### src/rtl/program_loader.sv
// program_loader: turns a UART byte stream into instruction-memory writes.
// Each received byte is written one cycle later. Bytes are also assembled
// big-endian into words so that a word-aligned HALT instruction ends the
// load. Filling memory without a HALT raises an overflow flag instead.
module program_loader #(
  parameter int                 NB_DATA          = 32,
  parameter int                 NB_BYTE          = 8,
  parameter int                 N_INSTRUCTIONS   = 32,
  parameter int                 N_BYTE_REGISTERS = N_INSTRUCTIONS*4,
  parameter int                 NB_ADDRESS       = $clog2(N_BYTE_REGISTERS),
  parameter logic [NB_DATA-1:0] HALT_INSTRUCTION = 32'hFFFF_FFFF
) (
  input  logic                  i_clock,
  input  logic                  i_reset,
  input  logic                  i_start,
  input  logic [NB_BYTE-1:0]    i_rx_data,
  input  logic                  i_rx_valid,
  output logic [NB_BYTE-1:0]    o_write_data,
  output logic                  o_write_enable,
  output logic                  o_mem_clear,
  output logic [NB_ADDRESS:0]   o_byte_count,
  output logic                  o_load_done,
  output logic                  o_overflow
);

  typedef enum logic [2:0] {IDLE, CLEAR, RECEIVE, DONE, ERROR} state_t;

  localparam logic [NB_ADDRESS:0] FULL = (NB_ADDRESS+1)'(N_BYTE_REGISTERS);

  state_t               state;
  logic [NB_DATA-1:0]   word;
  logic [1:0]           phase;
  logic [NB_DATA-1:0]   next_word;
  logic [NB_ADDRESS:0]  next_count;

  // Word as it would look once the current byte is shifted in (first byte ends up in MSBs).
  assign next_word  = {word[NB_DATA-NB_BYTE-1:0], i_rx_data};
  // Count saturates at memory depth.
  assign next_count = (o_byte_count == FULL) ? o_byte_count : o_byte_count + 1'b1;

  // Load sequencer: all outputs are registered and strobes default low each cycle.
  always_ff @(posedge i_clock or posedge i_reset) begin
    if (i_reset) begin
      state          <= IDLE;
      word           <= '0;
      phase          <= '0;
      o_write_data   <= '0;
      o_write_enable <= 1'b0;
      o_mem_clear    <= 1'b0;
      o_byte_count   <= '0;
      o_load_done    <= 1'b0;
      o_overflow     <= 1'b0;
    end else begin
      o_write_enable <= 1'b0;
      o_mem_clear    <= 1'b0;
      case (state)
        IDLE: ;
        CLEAR: begin
          o_byte_count <= '0;
          word         <= '0;
          phase        <= '0;
          state        <= RECEIVE;
        end
        RECEIVE: begin
          if (i_rx_valid) begin
            o_write_data   <= i_rx_data;
            o_write_enable <= 1'b1;
            o_byte_count   <= next_count;
            word           <= next_word;
            phase          <= phase + 2'd1;
            // HALT wins when the final word both fills memory and matches.
            if (phase == 2'd3 && next_word == HALT_INSTRUCTION)
              state <= DONE;
            else if (next_count == FULL)
              state <= ERROR;
          end
        end
        // Flags rise one cycle after the last write and hold until restarted.
        DONE:    o_load_done <= 1'b1;
        ERROR:   o_overflow  <= 1'b1;
        default: state <= IDLE;
      endcase
      // A start pulse from any settled state (including mid-load) restarts;
      // it overrides anything above, so a coincident rx strobe is discarded.
      if (i_start && state != CLEAR) begin
        state          <= CLEAR;
        o_mem_clear    <= 1'b1;
        o_write_enable <= 1'b0;
        o_byte_count   <= '0;
        word           <= '0;
        phase          <= '0;
        o_load_done    <= 1'b0;
        o_overflow     <= 1'b0;
      end
    end
  end

endmodule

### config.mk
export PLATFORM = asap7
export DESIGN_NAME = program_loader
export DESIGN_NICKNAME = d
export VERILOG_FILES = /design/src/rtl/program_loader.sv
export SDC_FILE = /design/constraint.sdc
export NUM_CORES = 1
export LEC_CHECK = 0
export ABC_AREA = 1
export BUFFER_PORTS_ARGS = -buffer_cell BUFx2_ASAP7_75t_R
export CAP_MARGIN = 20
export CORE_UTILIZATION = 45
export CORNER = BC
export DETAILED_ROUTE_END_ITERATION = 8
export PLACE_DENSITY = 0.75
export SLEW_MARGIN = 20
export SYNTH_ARGS = -nofsm -noshare
export SYNTH_HDL_FRONTEND = slang
export SYNTH_SLANG_ARGS = --single-unit
### constraint.sdc
# times in ps, capacitances in fF
create_clock -name i_clock -period 275 [get_ports i_clock]
set_input_delay 27.5 -clock i_clock [delete_from_list [all_inputs] [get_ports i_clock]]
set_output_delay 27.5 -clock i_clock [all_outputs]
set_load 0.5 [all_outputs]
==> results of run 1 <==
-- power by group through the flow --
stage / Combinational (W) / Sequential, W / Clock [W]
after floorplan: 0.000203 / 0.000264 / 0
after global placement: 0.000243 / 0.000266 / 0
after detailed placement: 0.000245 / 0.000267 / 0
after CTS: 0.000248 / 0.000261 / 0.000131
after global routing: 0.000262 / 0.000264 / 0.000139
final: 0.000247 / 0.000261 / 0.000129
-- worst max path at each step --
stage	start	end	slack, ps	cells past startpoint
2_1_floorplan	state[1]$_DFFE_PP0P_	o_byte_count[5]$_DFFE_PP0P_	75	8
3_3_place_gp	state[1]$_DFFE_PP0P_	o_byte_count[5]$_DFFE_PP0P_	44	7
3_5_place_dp	state[1]$_DFFE_PP0P_	o_byte_count[5]$_DFFE_PP0P_	41	7
4_1_cts	state[1]$_DFFE_PP0P_	o_byte_count[5]$_DFFE_PP0P_	34	7
5_1_grt	state[1]$_DFFE_PP0P_	o_byte_count[5]$_DFFE_PP0P_	25	7
6_report	state[1]$_DFFE_PP0P_	o_byte_count[5]$_DFFE_PP0P_	33	7
-- kinds of logic (layout without fill, tap and decap cells) --
group                  after synthesis  in the layout  synth area share [%]
AO/OA/AOI/OAI                       53             53                  16.0
AND/OR/NAND/NOR                     80             80                  22.0
flip-flops                          49             49                  51.8
other                                1             49                 0.122
buffers and inverters               72            112                  10.0
-- routing by layer --
metal	up-vias	GRT usage, %	part of all wire (%)
M1	947	-	-
M2	1328	14.1	36
M3	138	13.2	51
M4	21	2.13	9.2
M5	0	2.00	3.5
M6	0	0	0
M7	-	0	0
-- worst max-delay path: cells and delay by family, from the launching register on --
family          cells  cell delay, ps
simple gates        5             136
flops               1              59
compound gates      1              18
buf+inv             1              12
-- cells in the final DEF (no fill, tap or decap), drive strengths merged --
cell,instances
AND4,2
NOR3,2
AND2,7
AO21,12
NAND3,5
TIEHI,49
NOR2,32
AO32,26
OAI21,4
OA21,6
INV,65
OR4,1
NAND2,18
AND3,13
AOI21,5
BUF,47
DFFASRHQN,49
-- Yosys cell counts, drive strengths merged --
| library cell | count | area [um2] |
|---|---|---|
| INV | 62 | 2.76 |
| DFFASRHQN | 49 | 18.6 |
| NOR2 | 32 | 2.92 |
| AO32 | 26 | 3.03 |
| NAND2 | 18 | 1.75 |
| AND3 | 13 | 1.14 |
| AO21 | 12 | 1.05 |
| BUF | 10 | 0.846 |
| AND2 | 7 | 0.671 |
| OA21 | 6 | 0.612 |
| AOI21 | 5 | 0.583 |
| NAND3 | 5 | 0.802 |
| OAI21 | 4 | 0.467 |
| AND4 | 2 | 0.204 |
| NOR3 | 2 | 0.321 |
| OR4 | 1 | 0.102 |
| TIEHI | 1 | 0.0437 |
-- registers in the layout, summed over array words and instances, names as in the netlist --
register,count
word,24
o_byte_count,8
o_write_data,8
state,3
phase,2
o_load_done,1
o_mem_clear,1
o_overflow,1
o_write_enable,1
-- what timing repair did --
item / in CTS / in global routing
hold buffers: 8 / 0
setup buffers: 0 / 0
endpoints found under the hold margin: 8 / 0
-- per-stage QoR --
stage               util, %  hold WS (ps)  cell area, um2  power [W]
floorplan                 -          29.1            38.0   0.000467
global placement       54.2          43.8            41.5   0.000509
detailed placement     54.2          44.1            41.5   0.000512
CTS                    55.9          5.39            42.7   0.000640
global route           55.9          2.72            42.7   0.000664
finish                 55.9          6.61            42.7   0.000637
-- layout make-up --
cell class	count	area, um2	area share, %
Clock inverter	3	0.292	0.682
Inverter	62	2.76	6.45
Sequential cell	49	18.6	43.5
Multi-Input combinational cell	133	13.6	31.9
Tie cell	49	2.14	5.01
Timing Repair Buffer	42	3.11	7.26
Clock buffer	5	0.365	0.853
Tap cell	64	1.87	4.37
==> impl_metrics.py, run 1 <==
metrics = {
    "routing": {
        "drc": 0,
        "via_per_inst": 5.98,
        "drt_first_pass_iters": 2,
        "wl_m4_um": 56,
        "wl_per_cell_um": 1.49,
        "wl_m3_um": 307,
        "totalWireLength_um": 607,
        "antenna_left": 0,
        "vias": 2434,
        "m2Wirelength_um": 221,
        "drtIter0Drc": 99,
    },
    "global_routing": {
        "grt.total_usage_pct": 6.44,
        "grt_max_degree": 50,
        "grt_pass1_wl_um": 1020,
        "grt_pass1_vias": 2322,
        "grt_overflow_total": 0,
    },
    "critical_path": {
        "arrival_ps": 272,
        "cpMaxStageDelayCell": "DFFASRHQNx1",
        "criticalPathCategory": "reg -> reg",
        "slowest_delay_ps": 59,
        "cp_cell_sequence": "INVx3 > AND3x1 > NAND2x2 > NAND2x2 > AND2x4 > AND3x1 > OA21x2",
        "reg2reg_to": "o_byte_count[5]$_DFFE_PP0P_",
        "critPathCaptureType": "flip-flop",
        "crit_required_ps": 305,
        "cp_max_fo": 12,
        "ff2ff_path_depth": 7,
        "crit_path_start_kind": "flip-flop",
        "rrSetupSlack_ps": 33,
        "rr_startpoint": "state[1]$_DFFE_PP0P_",
    },
    "finish": {
        "drive_above_1_share_pct": 20.4,
        "nets": 354,
        "fill_cells": 410,
        "num_antenna_cells": 0,
        "fin_cells": 407,
        "area_growth_pct": 19.2,
    },
    "sta": {
        "timing.final.crit_period_ps": 242,
        "setup_slack_ps": 33.2,
        "tns_ps": 0,
        "min_period_over_period_pct": 87.9,
        "tightest_slew_ps": 113,
        "hold_viol": 0,
        "clock_skew_ps": 5.39,
        "slew_violations": 0,
        "rsz0062_at_grt": "no",
        "fmax_mhz": 4140,
        "setup_violations": 0,
        "relSlewSlack_pct": 64.8,
    },
    "logic_synthesis": {
        "syn_inst": 255,
        "synth.ff_latch_count": 49,
        "syn_area_per_cell_um2": 0.141,
        "netlist_area_um2": 35.9,
        "ys_types": 24,
        "seq_area_frac_synth_pct": 51.8,
        "yosysWarnings": 1,
    },
    "placed_design": {
        "post-dp-hpwl_um": 459,
        "place_inst": 391,
        "port_buffers": 31,
        "place_congestion": 0.538,
        "dp_slack_ps": 40.7,
    },
    "clock_tree": {
        "cts_tree": "built",
        "cts_num_sinks": 49,
        "cts-buffers-inserted": 5,
        "root_buffer": "BUFx2",
        "clkSlewWorstSetupHoldPaths_ps": 36,
        "cts_resized": 0,
        "htreeDepth": 2,
        "clockBufferDepth": 2,
        "clock_latency_ps": 44,
    },
    "floorplanning": {
        "num_rows": 32,
        "die_h_um": 10.9,
        "die_w_um": 10.9,
        "ios": 32,
        "core_area_um2": 76.5,
        "die_area_um2": 119,
        "start_util_pct": 46.9,
    },
    "power": {
        "powerDensity_nw_per_um2": 14900,
        "pwr-share-seq_pct": 40.9,
        "p_sw_w": 0.000266,
        "p_sw_share_pct": 41.8,
        "pwr-share-clk_pct": 20.3,
        "power.leakage_nw": 17.8,
        "internal_power_w": 0.000371,
        "power_frac_comb_pct": 38.8,
        "irDropWorstVdd_v": 0.00370,
    },
    "hold_path": {
        "hold_class": "in -> reg",
        "whs_endpoint": "word[1]$_DFFE_PP0P_",
        "hp-start": "i_rx_data[1]",
        "worst_hold_path.num_cells": 3,
    },
    "run": {
        "cap_viol_max_count": 0,
    },
    "outcome": {
        "status": "complete, no violations",
    },
}
Power figures use the tool's default switching activity.
==> run 2, diff against run 1 <==
==> constraint.sdc (replaced) <==
# times in ps, capacitances in fF
create_clock -name i_clock -period 250 [get_ports i_clock]
set_input_delay 25 -clock i_clock [delete_from_list [all_inputs] [get_ports i_clock]]
set_output_delay 25 -clock i_clock [all_outputs]
set_load 0.5 [all_outputs]
==> run 2 against run 1 <==
- design area up 0.24%
- combinational power grew 12%
- count of clock-buffer cells in the layout increased by 1
- critical path depth is 1 higher
- utilization rose by 0.13 points
- final cell count is 0.25% higher
- worst hold slack lost 1.4 ps
- clock power is 5% higher
- sequential power is 9.6% higher
- global-route usage about the same
- fmax is 9.2% higher
- register-to-register slack worse by 5 ps
==> impl_metrics.py, run 2 (synthesis gave the netlist of run 1 again) <==
metrics = {
    "clock_tree": {
        "cts-buffers-inserted": 5,
        "clkSlewWorstSetupHoldPaths_ps": 33,
        "clockBufferDepth": 2,
        "htreeDepth": 2,
        "cts_num_sinks": 49,
        "cts_tree": "built",
        "root_buffer": "BUFx2",
        "clock_latency_ps": 43,
    },
    "routing": {
        "vias": 2501,
        "via_per_inst": 6.13,
        "antenna_left": 0,
        "wl_per_cell_um": 1.49,
        "totalWireLength_um": 609,
        "drc": 0,
        "drtIter0Drc": 98,
        "drt_first_pass_iters": 2,
    },
    "global_routing": {
        "grt_pass1_wl_um": 1030,
        "grt.total_usage_pct": 6.48,
        "grt_overflow_total": 0,
        "grt_max_degree": 50,
        "grt_pass1_vias": 2326,
    },
    "floorplanning": {
        "start_util_pct": 46.9,
        "core_area_um2": 76.5,
        "die_area_um2": 119,
        "ios": 32,
        "die_w_um": 10.9,
        "num_rows": 32,
        "die_h_um": 10.9,
    },
    "critical_path": {
        "cp_max_fo": 29,
        "crit_path_start_kind": "flip-flop",
        "crit_required_ps": 280,
        "criticalPathCategory": "reg -> reg",
        "rrSetupSlack_ps": 29,
        "rr_startpoint": "state[0]$_DFFE_PP0P_",
        "critPathCaptureType": "flip-flop",
        "ff2ff_path_depth": 8,
        "critPathLaunch": "state[0]$_DFFE_PP0P_",
        "reg2reg_to": "o_byte_count[3]$_DFFE_PP0P_",
        "arrival_ps": 251,
    },
    "finish": {
        "fill_cells": 412,
        "layout_commonest_cell": "INVx1",
        "largest_reg_flops": 24,
        "nets": 355,
        "multi_input_area_um2": 13.6,
        "layout_common_cells": "INVx1 (60), DFFASRHQNx1 (49), TIEHIx1 (49), BUFx2 (45), NOR2x1 (30)",
        "regArea_um2": 18.6,
        "max_flop_register": "word",
        "num_antenna_cells": 0,
        "area_growth_pct": 19.5,
        "drive_above_1_share_pct": 20.6,
        "largestRegisters": "word (24), o_byte_count (8), o_write_data (8)",
    },
    "sta": {
        "relSlewSlack_pct": 65.2,
        "fmax_mhz": 4520,
        "setup_violations": 0,
        "setup_slack_ps": 28.6,
        "clock_skew_ps": 4.32,
        "rsz0062_at_grt": "no",
        "hold_viol": 0,
        "slew_violations": 0,
        "tightest_slew_ps": 111,
        "tns_ps": 0,
        "timing.final.crit_period_ps": 221,
        "min_period_over_period_pct": 88.6,
    },
    "hold_path": {
        "hold_class": "in -> reg",
        "worst_hold_path.num_cells": 3,
        "hp-start": "i_rx_data[1]",
        "whs_endpoint": "word[1]$_DFFE_PP0P_",
    },
    "power": {
        "powerDensity_nw_per_um2": 16300,
        "irDropWorstVdd_v": 0.00459,
        "power.leakage_nw": 18.0,
    },
    "outcome": {
        "status": "complete, no violations",
    },
    "placed_design": {
        "post-dp-hpwl_um": 446,
        "place_congestion": 0.544,
        "port_buffers": 31,
        "dp_slack_ps": 37.3,
    },
    "run": {
        "cap_viol_max_count": 0,
    },
}
## run 2: worst max-delay path, stage by stage, from the launching register on
cell and delay [ps]:
DFFASRHQNx1 52, INVx2 11, NAND2x1 14, NOR2x1 21, NOR2x1 19, BUFx3 31
INVx1 24, AOI21x1 13, OA21x2 17
## run 2: metal layers
metal | routed length (um) | GRT usage, % | vias up
M3 | 298 | 12.6 | 133
M4 | 52 | 1.89 | 25
M1 | - | - | 949
M7 | 0 | 0 | -
M2 | 233 | 14.8 | 1394
M5 | 24 | 2.45 | 0
M6 | 0 | 0 | 0
## run 2: cell type report
class,instances,share of cell area [%]
Clock inverter,2,0.408
Clock buffer,6,1.02
Tap cell,64,4.36
Multi-Input combinational cell,133,31.8
Tie cell,49,5.00
Timing Repair Buffer,43,7.59
Sequential cell,49,43.3
Inverter,62,6.43
## run 2: worst max-delay path by stage
stage,to,slack (ps),cells past startpoint
2_1_floorplan,o_byte_count[5]$_DFFE_PP0P_,50,8
3_3_place_gp,o_byte_count[3]$_DFFE_PP0P_,42,8
3_5_place_dp,o_byte_count[3]$_DFFE_PP0P_,37,8
4_1_cts,o_byte_count[3]$_DFFE_PP0P_,32,8
5_1_grt,o_byte_count[3]$_DFFE_PP0P_,22,8
6_report,o_byte_count[3]$_DFFE_PP0P_,29,8
## run 2: repair_timing
action | CTS | global route
hold endpoints to repair | 8 | 0
setup buffers | 0 | 0
setup endpoints to repair | 0 | 0
gates resized for setup | 0 | 0
hold buffers | 8 | 0
## run 2: power breakdown
part	switching (W)	internal [W]
Combinational	0.000165	0.000112
Clock	0.0000973	0.0000385
Sequential	0.0000246	0.000262
Total	0.000287	0.000412
## run 2: stage by stage
stage	std cells	util [%]	power (W)	hold slack, ps	cell area, um2
2_1_floorplan	303	-	0.000514	26.6	38.0
3_3_place_gp	392	54.4	0.000564	41.6	41.7
3_5_place_dp	392	54.4	0.000568	41.5	41.7
6_report	408	56.0	0.000699	5.17	42.9
4_1_cts	408	56.0	0.000704	4.06	42.9
5_1_grt	408	56.0	0.000729	2.45	42.9
